==> src/rtl/mmcm_ps_servo_ctrl.sv <==
// mmcm_ps_servo_ctrl
// Closed-loop sequencer for the MMCM dynamic phase-shift port. Each measurement
// round flushes the moving-average error filter, waits for it to settle, then
// compares the filtered error against a deadband. An out-of-band error produces
// one psen step in the correcting direction. The block also tracks the phase
// position, lock status and psdone timeouts.
//
// Optional feature: define SERVO_STEP_CNT_EN to build the completed-step
// counter. Without it, step_count is tied to 0.
//
// Ports:
//   clk          system clock
//   reset_in_n   asynchronous active-low reset
//   enable       servo run request (level)
//   mmcm_locked  MMCM LOCKED status
//   err_filt     signed filtered phase error (WIDTH bits)
//   filt_reset   synchronous active-high reset to the filter (FLUSH cycle)
//   psen         phase-shift enable, 1-cycle pulse
//   psincdec     step direction, 1 = increment, valid with psen
//   psdone       phase-shift done pulse from the MMCM
//   ps_pos       signed accumulated step position (16 bits)
//   in_lock      error in band for LOCK_COUNT consecutive evaluations
//   at_limit     last requested step was suppressed by POS_LIMIT
//   busy         sequencer not idle
//   timeout_err  sticky psdone timeout flag
//   step_count   completed steps (0 unless SERVO_STEP_CNT_EN)
module mmcm_ps_servo_ctrl #(
    parameter int unsigned WIDTH         = 32,
    parameter int unsigned DEADBAND      = 16,
    parameter int unsigned SETTLE_CYCLES = 34,
    parameter int unsigned LOCK_COUNT    = 4,
    parameter int unsigned POS_LIMIT     = 1023,
    parameter int unsigned PS_TIMEOUT    = 255
) (
    input  logic             clk,
    input  logic             reset_in_n,
    input  logic             enable,
    input  logic             mmcm_locked,
    input  logic [WIDTH-1:0] err_filt,
    output logic             filt_reset,
    output logic             psen,
    output logic             psincdec,
    input  logic             psdone,
    output logic [15:0]      ps_pos,
    output logic             in_lock,
    output logic             at_limit,
    output logic             busy,
    output logic             timeout_err,
    output logic [31:0]      step_count
);

    localparam int unsigned SetW = $clog2(SETTLE_CYCLES + 1);
    localparam int unsigned ToW  = $clog2(PS_TIMEOUT + 1);
    localparam int unsigned MagW = WIDTH + 1;

    localparam logic [SetW-1:0] SettleLoad = SetW'(SETTLE_CYCLES);
    localparam logic [ToW-1:0]  ToLoad     = ToW'(PS_TIMEOUT);
    localparam logic [7:0]      LockMax    = 8'(LOCK_COUNT);
    localparam logic [15:0]     PosMax     = 16'(POS_LIMIT);
    localparam logic [15:0]     PosMin     = -PosMax;
    localparam logic [MagW-1:0] Deadband   = MagW'(DEADBAND);

    typedef enum logic [2:0] {
        StIdle,
        StFlush,
        StSettle,
        StEval,
        StStep,
        StWaitDone,
        StFault
    } state_e;

    state_e          state_q, state_d;
    logic [SetW-1:0] settle_q, settle_d;
    logic [ToW-1:0]  to_q, to_d;
    logic [7:0]      lock_cnt_q, lock_cnt_d;
    logic [15:0]     ps_pos_q, ps_pos_d;
    logic            in_lock_q, in_lock_d;
    logic            at_limit_q, at_limit_d;
    logic            psincdec_q, psincdec_d;
    logic            timeout_err_q, timeout_err_d;
    logic            filt_reset_q, psen_q, busy_q;
    logic            locked_q;

    logic            abort;
    logic            dir_now;
    logic [MagW-1:0] err_ext, err_mag;

    // Magnitude is taken one bit wider so the most negative input cannot wrap
    // back into the deadband.
    assign err_ext = {err_filt[WIDTH-1], err_filt};
    assign err_mag = err_filt[WIDTH-1] ? -err_ext : err_ext;
    assign dir_now = !err_filt[WIDTH-1] && (err_filt != '0);
    assign abort   = !enable || !mmcm_locked;

    always_comb begin
        state_d       = state_q;
        settle_d      = settle_q;
        to_d          = to_q;
        lock_cnt_d    = lock_cnt_q;
        in_lock_d     = in_lock_q;
        at_limit_d    = at_limit_q;
        psincdec_d    = psincdec_q;
        timeout_err_d = timeout_err_q;
        ps_pos_d      = ps_pos_q;

        unique case (state_q)
            StIdle: begin
                if (enable && mmcm_locked) begin
                    state_d       = StFlush;
                    timeout_err_d = 1'b0;
                end
            end
            StFlush, StSettle, StEval, StStep: begin
                if (abort) begin
                    state_d    = StIdle;
                    lock_cnt_d = '0;
                    in_lock_d  = 1'b0;
                end else if (state_q == StFlush) begin
                    settle_d = SettleLoad;
                    state_d  = StSettle;
                end else if (state_q == StSettle) begin
                    settle_d = settle_q - SetW'(1);
                    if (settle_q <= SetW'(1)) begin
                        state_d = StEval;
                    end
                end else if (state_q == StEval) begin
                    settle_d = SettleLoad;
                    if (err_mag <= Deadband) begin
                        if (lock_cnt_q < LockMax) begin
                            lock_cnt_d = lock_cnt_q + 8'd1;
                        end
                        in_lock_d  = (lock_cnt_d == LockMax);
                        at_limit_d = 1'b0;
                        state_d    = StSettle;
                    end else begin
                        lock_cnt_d = '0;
                        in_lock_d  = 1'b0;
                        if ((dir_now && ps_pos_q == PosMax) ||
                            (!dir_now && ps_pos_q == PosMin)) begin
                            at_limit_d = 1'b1;
                            state_d    = StSettle;
                        end else begin
                            at_limit_d = 1'b0;
                            psincdec_d = dir_now;
                            state_d    = StStep;
                        end
                    end
                end else begin
                    to_d    = ToLoad;
                    state_d = StWaitDone;
                end
            end
            StWaitDone: begin
                // Abort requests wait here until the outstanding step resolves.
                if (psdone) begin
                    ps_pos_d = psincdec_q ? ps_pos_q + 16'd1 : ps_pos_q - 16'd1;
                    if (abort) begin
                        state_d    = StIdle;
                        lock_cnt_d = '0;
                        in_lock_d  = 1'b0;
                    end else begin
                        state_d = StFlush;
                    end
                end else if (to_q <= ToW'(1)) begin
                    timeout_err_d = 1'b1;
                    state_d       = StFault;
                end else begin
                    to_d = to_q - ToW'(1);
                end
            end
            StFault: begin
                if (!enable) begin
                    state_d = StIdle;
                end
            end
            default: begin
                state_d = StIdle;
            end
        endcase

        // An MMCM relock zeroes its phase, so our position follows.
        if (locked_q && !mmcm_locked) begin
            ps_pos_d = '0;
        end
    end

    always_ff @(posedge clk or negedge reset_in_n) begin
        if (!reset_in_n) begin
            state_q       <= StIdle;
            settle_q      <= '0;
            to_q          <= '0;
            lock_cnt_q    <= '0;
            ps_pos_q      <= '0;
            in_lock_q     <= 1'b0;
            at_limit_q    <= 1'b0;
            psincdec_q    <= 1'b0;
            timeout_err_q <= 1'b0;
            filt_reset_q  <= 1'b0;
            psen_q        <= 1'b0;
            busy_q        <= 1'b0;
            locked_q      <= 1'b0;
        end else begin
            state_q       <= state_d;
            settle_q      <= settle_d;
            to_q          <= to_d;
            lock_cnt_q    <= lock_cnt_d;
            ps_pos_q      <= ps_pos_d;
            in_lock_q     <= in_lock_d;
            at_limit_q    <= at_limit_d;
            psincdec_q    <= psincdec_d;
            timeout_err_q <= timeout_err_d;
            filt_reset_q  <= (state_d == StFlush);
            psen_q        <= (state_d == StStep);
            busy_q        <= (state_d != StIdle);
            locked_q      <= mmcm_locked;
        end
    end

`ifdef SERVO_STEP_CNT_EN
    logic        step_done;
    logic [31:0] step_count_q;

    assign step_done = (state_q == StWaitDone) && psdone;

    always_ff @(posedge clk or negedge reset_in_n) begin
        if (!reset_in_n) begin
            step_count_q <= '0;
        end else if (step_done) begin
            step_count_q <= step_count_q + 32'd1;
        end
    end

    assign step_count = step_count_q;
`else
    assign step_count = '0;
`endif

    assign filt_reset  = filt_reset_q;
    assign psen        = psen_q;
    assign psincdec    = psincdec_q;
    assign ps_pos      = ps_pos_q;
    assign in_lock     = in_lock_q;
    assign at_limit    = at_limit_q;
    assign busy        = busy_q;
    assign timeout_err = timeout_err_q;

endmodule

==> config.mk <==
export PLATFORM = ihp-sg13g2
export DESIGN_NAME = mmcm_ps_servo_ctrl
export DESIGN_NICKNAME = d
export VERILOG_FILES = /design/src/rtl/mmcm_ps_servo_ctrl.sv
export SDC_FILE = /design/constraint.sdc
export NUM_CORES = 1
export LEC_CHECK = 0
export BUFFER_PORTS_ARGS = -buffer_cell sg13g2_buf_2
export CAP_MARGIN = 20
export CORE_AREA = 20 20 151 167
export CTS_CLUSTER_DIAMETER = 200
export CTS_CLUSTER_SIZE = 5
export DETAILED_ROUTE_END_ITERATION = 10
export DIE_AREA = 0 0 171 187
export PLACE_DENSITY = 0.56
export SETUP_SLACK_MARGIN = 0.3
export SLEW_MARGIN = 20
export SYNTH_ARGS = -nofsm -noshare
export SYNTH_HDL_FRONTEND = slang
export SYNTH_SLANG_ARGS = --single-unit
==> constraint.sdc <==
create_clock -name clk -period 2 [get_ports clk]
set_input_delay 0.3 -clock clk [delete_from_list [all_inputs] [get_ports clk]]
set_output_delay 0.3 -clock clk [all_outputs]
set_load 0.01 [all_outputs]
==> run metrics, run 1 <==
worst vdd ir 20.2 mV; Initial Util 0.342; Die ar. 0.0320 mm^2; sequential-to-total area share from yosys stat 0.374; I/O Pins 92; Rows 38; Fin. Hold Viols 0; top-count cell post-synth buf_1; area leader, netlist dfrbpq_1; crit start category input pin; post-synthesis simple-gate area fraction 0.327; DR top layer Metal4; clock network fraction of total power 0.279; mux share of post-synthesis cell area 0.0283; Pins Over Slew Limit 0; core area 0.0188 mm^2; XOR/XNOR Fraction of Synth Area 0.0452; CTS Buf Count 9; Setup WS pre-CTS 0.0274 ns; compound-cell area share of the yosys netlist 0.132; status finished, final reports clean; TritonCTS clock tree done; Worst Tran Pin Value 0.412 ns; max frequency 0.565 GHz; wire length on Metal3 6800 um; final wirelength 14200 um; leak pwr 737 nW; gp weighted congestion 0.593; Chip Width 171 um; worst relative slew slack 0.836; Max stage delay cell, worst path or4_1; largest net degree at the start of global routing 9; post-synth cell types 33; fin worst setup slack 0.229 ns; placed cell count 537; Max Clock Skew 0.00494 ns; DRT Metal2 WL 6910 um; Hold Path Depth 1; Clock Latency Late Sink 0.18 ns; Post-Synthesis Cells 474; via count 3466; #FFs+latches synth 49; R2R cell count 8; Syn Area/Cell 13.5 um^2; final cell count without fillers 559; fin crit share 0.886; WL/cell 25.4 um; vias in the first global route 3520; Synth Warn # 1; Crit path required time 2.06 ns; crit-path cells buf_2 > nor4_2 > nand4_1 > or3_1 > a221oi_1 > nand4_1 > or4_1 > nor4_2 > a21o_1; setup violators final 0; clock-pin slew on the worst setup and hold paths 0.03 ns; slowest stage delay, CP 0.31 ns; Metal4 wire len 471 um; setup TNS 0 ns; ANT cells 0; vias per inst 6.20; CP Class in -> reg; Hold Crit Class in -> reg; internal power 0.00176 W; CTS root buf buf_8; H-tree levels 3; combinational family with the most area after synthesis simple AND/OR/NAND/NOR gates; All-Layer GR Usage 0.0612; share of layout cells above drive strength 1 0.140; NetSw 0.000386 W; clk sink count 49; switch share 0.180; CP arrival 1.83 ns; GRT Residual Overflow 0; synthesis-to-finish area growth 14.7%; Commonest cells post-synth 55 x buf_1, 52 x nor2_1, 49 x dfrbpq_1; first-pass GRT wire length 22200 um; Worst Setup End Kind register; final-stage net count 591; max-fanout violation count 0; 1st-pass router iterations 5; # Taps 0; sequential share of power 0.631; ys flop type dfrbpq_1; Logic pwr share 0.090; max-cap check violation count 0; cts hold-fix bufs 0; initial drt markers 159; Synth top area share 0.374; top post-synthesis cells by area dfrbpq_1 37%, buf_1 6.2%, nor2_1 5.9%, o21ai_1 5.1%, nand2_1 3.8%; port bufs 59; initial antenna violation count 0; crit-path max FO 5; post-route ant nets 0; DIE HEIGHT 187 um; Power Density 291 mW/mm^2; clock period minus worst slack 1.77 ns; RSZ-0062 raised after global routing true; clk buf depth 2; DR DRC count 0; Detailed Place HPWL 11300 um; Post-Syn Area 0.00642 mm^2
==> registers in the layout, indices dropped and copies added (netlist names), 3 cells and up <==
name,flops
state_q,3
ps_pos,16
to_q,8
settle_q,6
lock_cnt_q,8
==> cell type report <==
class,count,area (um^2)
multi-input cells,338,3440
tie cells,32,232
inverters,27,147
clock inverters,7,38.1
clock buffers,9,212
flip-flops and latches,49,2400
repair buffers,97,891
fillers,1230,11400
==> kinds of logic (layout without fill, tap and decap cells) <==
kind of cell / after synthesis / in the layout
simple gates: 222 / 222
flops: 49 / 49
compound gates: 86 / 86
xor+xnor: 20 / 20
other cells: 1 / 32
mux: 10 / 10
buf+inv: 86 / 140
==> final timing paths <==
path	to	from	slack (ns)
min	locked_q$_DFF_PN0_	mmcm_locked	0.25
max	in_lock$_DFFE_PN0P_	err_filt[14]	0.23
min reg2reg	lock_cnt_q[6]$_DFFE_PN0P_	lock_cnt_q[6]$_DFFE_PN0P_	0.28
min in group asynchronous	settle_q[1]$_DFFE_PN0P_	reset_in_n	0.37
max in group asynchronous	lock_cnt_q[5]$_DFFE_PN0P_	reset_in_n	1.11
max reg2reg	ps_pos[14]$_DFFE_PN0P_	psincdec$_DFFE_PN0P_	0.48
==> stage by stage <==
step	instance area [um^2]	util	power (W)	hold slack, ns
final	7360	0.393	0.00214	0.255
after global routing	7360	0.393	0.00222	0.241
after global placement	6960	0.371	0.00154	0.266
after detailed placement	6960	0.371	0.00154	0.266
after floorplan	6650	-	0.00148	0.252
after CTS	7240	0.386	0.00215	0.244
==> timing repair <==
item / CTS / global route
hold endpoints to repair: 0 / 0
setup endpoints to repair: 8 / 11
pin swaps: 1 / 18
cloned: 0 / 0
gates resized for setup: 1 / 7
setup buffers: 3 / 3
==> worst max-delay path, delay by kind of cell <==
| kind | cells | cell delay, ns |
|---|---|---|
| AOI/OAI and AO/OA | 2 | 0.27 |
| buffers and inverters | 1 | 0.07 |
| and+or+nand+nor | 6 | 1.20 |
==> placed cells by master (no fill, tap or decap), types with 10 or more instances in the layout <==
master	Yosys	final
buf_2	1	55
nor2_1	52	52
dfrbpq_1	49	49
buf_1	55	38
o21ai_1	36	36
nand2_1	34	34
inv_1	27	34
tielo	1	32
a21oi_1	26	26
nor4_1	17	15
nor3_1	16	15
and2_1	15	15
a22oi_1	15	15
nand2b_1	14	14
xnor2_1	14	14
nand4_1	13	13
nand3_1	13	13
buf_8	0	12
mux2_1	10	10
==> power groups by stage <==
stage	Sequential (W)	Combinational [W]	Clock (W)
after floorplan	0.00136	0.000118	0
after global placement	0.00136	0.000176	0
after detailed placement	0.00136	0.000179	0
after CTS	0.00135	0.000180	0.000614
after global routing	0.00135	0.000215	0.000651
final	0.00135	0.000193	0.000598
==> per-layer routing <==
metal,track usage,vias to the layer above
Metal2,0.146,1569
Metal1,-,1790
Metal3,0.103,107
Metal5,0,-
Metal4,0.000870,0
No activity file was read; power rests on OpenSTA's default activity.
==> inputs of run 2 (changes only) <==
Settings changed: ABC_AREA from default to 1, CORE_AREA 20 20 151 167 to 20 20 152 168, DIE_AREA 0 0 171 187 to 0 0 172 188.
==> run 2 against run 1 <==
  * Routed wire length up 0.31%
  * Sequential share of layout area is 0.84 points lower
  * First-iteration DRC count rose by 11%
  * Clock power up 1%
  * Clock skew hardly changed
  * Via count increased by 1.6%
  * Die area rose by 1.1%
  * Total power grew 9.1%
  * Worst setup slack improved by 0.064 ns
  * Design area is 2.7% higher
  * Sequential cell count unchanged
  * Maximum frequency is 3.8% higher
  * Critical endpoint is now lock_cnt_q[4]$_DFFE_PN0P_
  * Largest power group unchanged
==> run metrics, run 2 <==
clock-pin slew on the worst setup and hold paths 0.03 ns; crit start category input pin; Clock Latency Late Sink 0.18 ns; final hold slack 0.229 ns; Rows 38; Pins Over Slew Limit 0; top post-synthesis cells by area dfrbpq_1 37%, nand2_1 8.9%, o21ai_1 8.1%, inv_1 6.6%, nor2_1 6.1%; first-pass GRT wire length 22200 um; 1st-pass router iterations 4; clk buf depth 2; CP arrival 1.77 ns; CTS Buf Count 9; gp weighted congestion 0.574; mux share of post-synthesis cell area 0; crit-path max FO 5; port bufs 59; setup TNS 0 ns; combinational family with the most area after synthesis simple AND/OR/NAND/NOR gates; Initial Util 0.345; max frequency 0.586 GHz; DR DRC count 0; top-count cell post-synth nand2_1; max-fanout violation count 0; share of layout cells above drive strength 1 0.167; Fin. Hold Viols 0; Post-Synthesis Cells 537; Commonest cells post-synth 80 x nand2_1, 79 x inv_1, 58 x o21ai_1; final wirelength 14200 um; Detailed Place HPWL 11500 um; synthesis-to-finish area growth 15.9%; fin crit share 0.853; clock period minus worst slack 1.71 ns; initial drt markers 176; DIE HEIGHT 188 um; setup violators final 0; RSZ-0062 raised after global routing true; core area 0.0189 mm^2; Worst Setup End Kind register; vias in the first global route 3569; compound-cell area share of the yosys netlist 0.116; # Taps 0; Max Clock Skew 0.00487 ns; final-stage net count 668; clk sink count 49; Power Density 309 mW/mm^2; WL/cell 22.4 um; most frequent cells in the layout 86 x inv_1, 78 x nand2_1, 62 x buf_2; post-route ant nets 0; Hold Crit Class in -> reg; Worst Tran Pin Value 0.336 ns; largest net degree at the start of global routing 9; Chip Width 172 um; status finished, final reports clean; Die ar. 0.0323 mm^2; sequential-to-total area share from yosys stat 0.368; CP Class in -> reg; ys flop type dfrbpq_1; TritonCTS clock tree done; All-Layer GR Usage 0.0587; #FFs+latches synth 49; leak pwr 731 nW; max-cap check violation count 0; Crit path required time 2.06 ns; post-synthesis simple-gate area fraction 0.341; CTS root buf buf_8; R2R cell count 12; I/O Pins 92; ANT cells 0; GRT Residual Overflow 0; H-tree levels 3; worst relative slew slack 0.866; Post-Syn Area 0.00653 mm^2; Hold Path Depth 1; post-synth cell types 32; area leader, netlist dfrbpq_1; via count 3521; Synth Warn # 1; max FFs per register 16; vias per inst 5.54; most common cell after layout, fill and taps aside inv_1; initial antenna violation count 0; cts hold-fix bufs 0; XOR/XNOR Fraction of Synth Area 0.0534; Syn Area/Cell 12.2 um^2; worst vdd ir 7.20 mV; Synth top area share 0.368
==> run 2: metal layers <==
layer   track usage  routed length [um]  vias up
Metal1            -                   -     1895
Metal5            0                   0        -
Metal3       0.0956                6330       82
Metal4     0.000274                 592        0
Metal2        0.143                7300     1544
==> run 2: cells by family after synthesis <==
logic type | Yosys count
flops | 49
compound gates | 80
simple gates | 259
xor+xnor | 24
other cells | 1
buf+inv | 124
==> run 2: path summary, 6_finish.rpt <==
check	start	endpoint	slack, ns
max in group asynchronous	reset_in_n	psincdec$_DFFE_PN0P_	1.08
worst max-delay path	err_filt[10]	lock_cnt_q[4]$_DFFE_PN0P_	0.29
worst max register to register	psincdec$_DFFE_PN0P_	ps_pos[15]$_DFFE_PN0P_	0.45
worst min-delay path	mmcm_locked	locked_q$_DFF_PN0_	0.23
min in group asynchronous	reset_in_n	to_q[3]$_DFFE_PN0P_	0.37
worst min register to register	lock_cnt_q[4]$_DFFE_PN0P_	lock_cnt_q[4]$_DFFE_PN0P_	0.27
==> run 2: report_power, final <==
| group | total (W) | switching (W) | internal [W] |
|---|---|---|---|
| sequential | 0.00142 | 0.0000280 | 0.00139 |
| combinational | 0.000315 | 0.000189 | 0.000126 |
| clock | 0.000605 | 0.000262 | 0.000342 |
| total | 0.00234 | 0.000479 | 0.00186 |
==> run 2: area by class of cell <==
class                           count  area, um^2
Tie cell                           32         232
Multi-Input combinational cell    363        3360
Clock inverter                      7        38.1
Sequential cell                    49        2400
Timing Repair Buffer               95         873
Clock buffer                        9         212
Fill cell                        1248       11300
Inverter                           81         445
==> run 2: stage by stage <==
step                setup WS, ns  power, W  utilization  cells  area (um^2)
floorplan                  0.320   0.00164            -    568         6750
global placement          0.0810   0.00172        0.376    605         7090
detailed placement        0.0225   0.00173        0.376    605         7090
CTS                        0.317   0.00233        0.391    626         7380
global route               0.138   0.00243        0.400    636         7570
finish                     0.293   0.00234        0.400    636         7570
==> run 2: critical path, stage by stage <==
cell,delay [ns]
buf_2,0.07
nor2_2,0.08
nand2_2,0.06
nor2_2,0.07
nand2_2,0.06
nor2_2,0.08
buf_1,0.11
nand4_1,0.14
nand2_1,0.09
xnor2_1,0.10
nand2b_2,0.06
nor2_2,0.05
nand3_1,0.08
buf_2,0.12
o21ai_1,0.10
buf_2,0.11
and2_1,0.09
==> run 2: what timing repair did <==
action	in CTS	in global routing
cloned	0	0
pin swaps	5	12
setup buffers	5	10
setup endpoints to repair	14	19
gates resized for setup	1	15
==> inputs of run 3 (changes only) <==
Settings changed: MAX_ROUTING_LAYER from default to Metal4.
Clock period 2 ns to 1.7 ns, I/O delays scaled along.
==> run 3 against run 2 <==
  * Design area rose by 9.0%
  * Sequential cell count unchanged
  * Critical path type unchanged
  * Total power increased by 19%
  * Register-to-register slack lost 0.23 ns
  * Die area did not move
  * Routed wire length grew 5.8%
==> run metrics, run 3 (synthesis results as in run 2) <==
share of layout cells above drive strength 1 0.195; cts hold-fix bufs 0; Hold Path Depth 1; TritonCTS clock tree done; Area after DPL 0.00744 mm^2; final wirelength 15000 um; crit start category input pin; max-fanout violation count 0; max-cap check violation count 0; max frequency 0.621 GHz; gp weighted congestion 0.688; final hold slack 0.185 ns; Hold Crit Class in -> reg; status finished, final reports clean; H-tree levels 3; Final Util 0.437; fin crit share 0.948; hold path startpoint mmcm_locked; setup violators final 0; most common cell after layout, fill and taps aside buf_1; r2r setup slk 0.22 ns; Pins Over Slew Limit 0; Worst Tran Pin Value 0.389 ns; placed cell count 649; clock-pin slew on the worst setup and hold paths 0.03 ns; synthesis-to-finish area growth 26.4%; Max stage delay cell, worst path nand3_1; 1st-pass router iterations 4; clk sink count 49; # Taps 0; CP Class in -> reg; largest net degree at the start of global routing 9; slowest stage delay, CP 0.14 ns; final-stage net count 746; Crit path required time 1.76 ns; initial antenna violation count 0; Worst Setup End Kind register; clock period minus worst slack 1.61 ns; Power Density 337 mW/mm^2; WL/cell 21.1 um; hold path endpoint locked_q$_DFF_PN0_; I/O Pins 92; All-Layer GR Usage 0.0861; crit-path max FO 4; Rows 38; port bufs 59; via count 3869; Design Area, Final 0.00825 mm^2; post-route ant nets 0; core area 0.0189 mm^2; FF-to-FF Start psincdec$_DFFE_PN0P_; DR DRC count 0; R2R cell count 13; Fin. Hold Viols 0; most frequent cells in the layout 100 x buf_1, 76 x inv_1, 72 x nand2_1; Max Clock Skew 0.00533 ns; CTS root buf buf_8; DIE HEIGHT 188 um; ANT cells 0; max FFs per register 16; Die ar. 0.0323 mm^2; Clock Latency Late Sink 0.17 ns; worst r2r dst ps_pos[15]$_DFFE_PN0P_; worst vdd ir 6.06 mV; GRT Residual Overflow 0; CTS Buf Count 9; Chip Width 172 um; initial drt markers 295; worst relative slew slack 0.845; final cell count without fillers 714; Detailed Place HPWL 11700 um; first-pass GRT wire length 23600 um; RSZ-0062 raised after global routing true; clk buf depth 2; Initial Util 0.345; CP arrival 1.67 ns; vias per inst 5.42; crit-path cells buf_2 > nor2_2 > nand2_2 > nor2_2 > nand2_2 > nor2_2 > nand3_1 > nand2_2 > nand3_1 > xnor2_1 > nor2_2 > nand3_1 > buf_2 > buf_1 > nand2_2 > nand2_2 > buf_1 > nand2_1; leak pwr 690 nW; CP dominant cell by count nand2_2; vias in the first global route 3805
## run 3: cell count changes in the layout (fill, tap and decap cells not counted), sizes merged
cell	change
buf	+78
## run 3: report_power, final
part | total, W | switching (W) | internal (W)
clock network | 0.000703 | 0.000300 | 0.000402
logic | 0.000403 | 0.000234 | 0.000169
registers | 0.00167 | 0.0000342 | 0.00164
## run 3: layer usage
layer   GRT usage  wire length (um)  part of all wire  vias up
Metal1          -                 -                 -     2059
Metal2      0.160              8020              0.53     1681
Metal3     0.0952              6280              0.42      129
Metal4   0.000821               742             0.049        0
Metal5          -                 0                 0        -
## run 3: worst max-delay path by stage
| stage | from | endpoint |
|---|---|---|
| final | err_filt[8] | state_q[1]$_DFF_PN0_ |
| after global placement | err_filt[11] | lock_cnt_q[3]$_DFFE_PN0P_ |
| after floorplan | err_filt[11] | lock_cnt_q[3]$_DFFE_PN0P_ |
| after detailed placement | err_filt[11] | lock_cnt_q[3]$_DFFE_PN0P_ |
| after global routing | err_filt[8] | filt_reset$_DFF_PN0_ |
| after CTS | err_filt[14] | filt_reset$_DFF_PN0_ |
## run 3: area by class of cell
cell class	count	area, um^2
fillers	1231	10600
multi-input cells	363	3420
flip-flops and latches	49	2410
repair buffers	173	1480
inverters	81	463
tie cells	32	232
clock buffers	9	212
clock inverters	7	38.1
## run 3: critical path: cells and delay by family
kind / cells / cell delay [ns]
xor+xnor: 1 / 0.14
buf+inv: 4 / 0.33
simple gates: 13 / 0.95
## run 3: timing repair
action,4_1_cts,5_1_grt
setup buffers,34,15
hold endpoints to repair,0,0
endpoints found under the setup margin,33,40
gates resized for setup,22,23
pin swaps,19,23
## run 3: metrics by stage
stage	TNS (ns)	setup WS, ns	total power, W
after CTS	0	0.0843	0.00278
final	0	0.0892	0.00278
after floorplan	0	0.0702	0.00193
after detailed placement	-1.76	-0.181	0.00205
after global routing	-0.487	-0.0512	0.00289
after global placement	-1.31	-0.143	0.00204
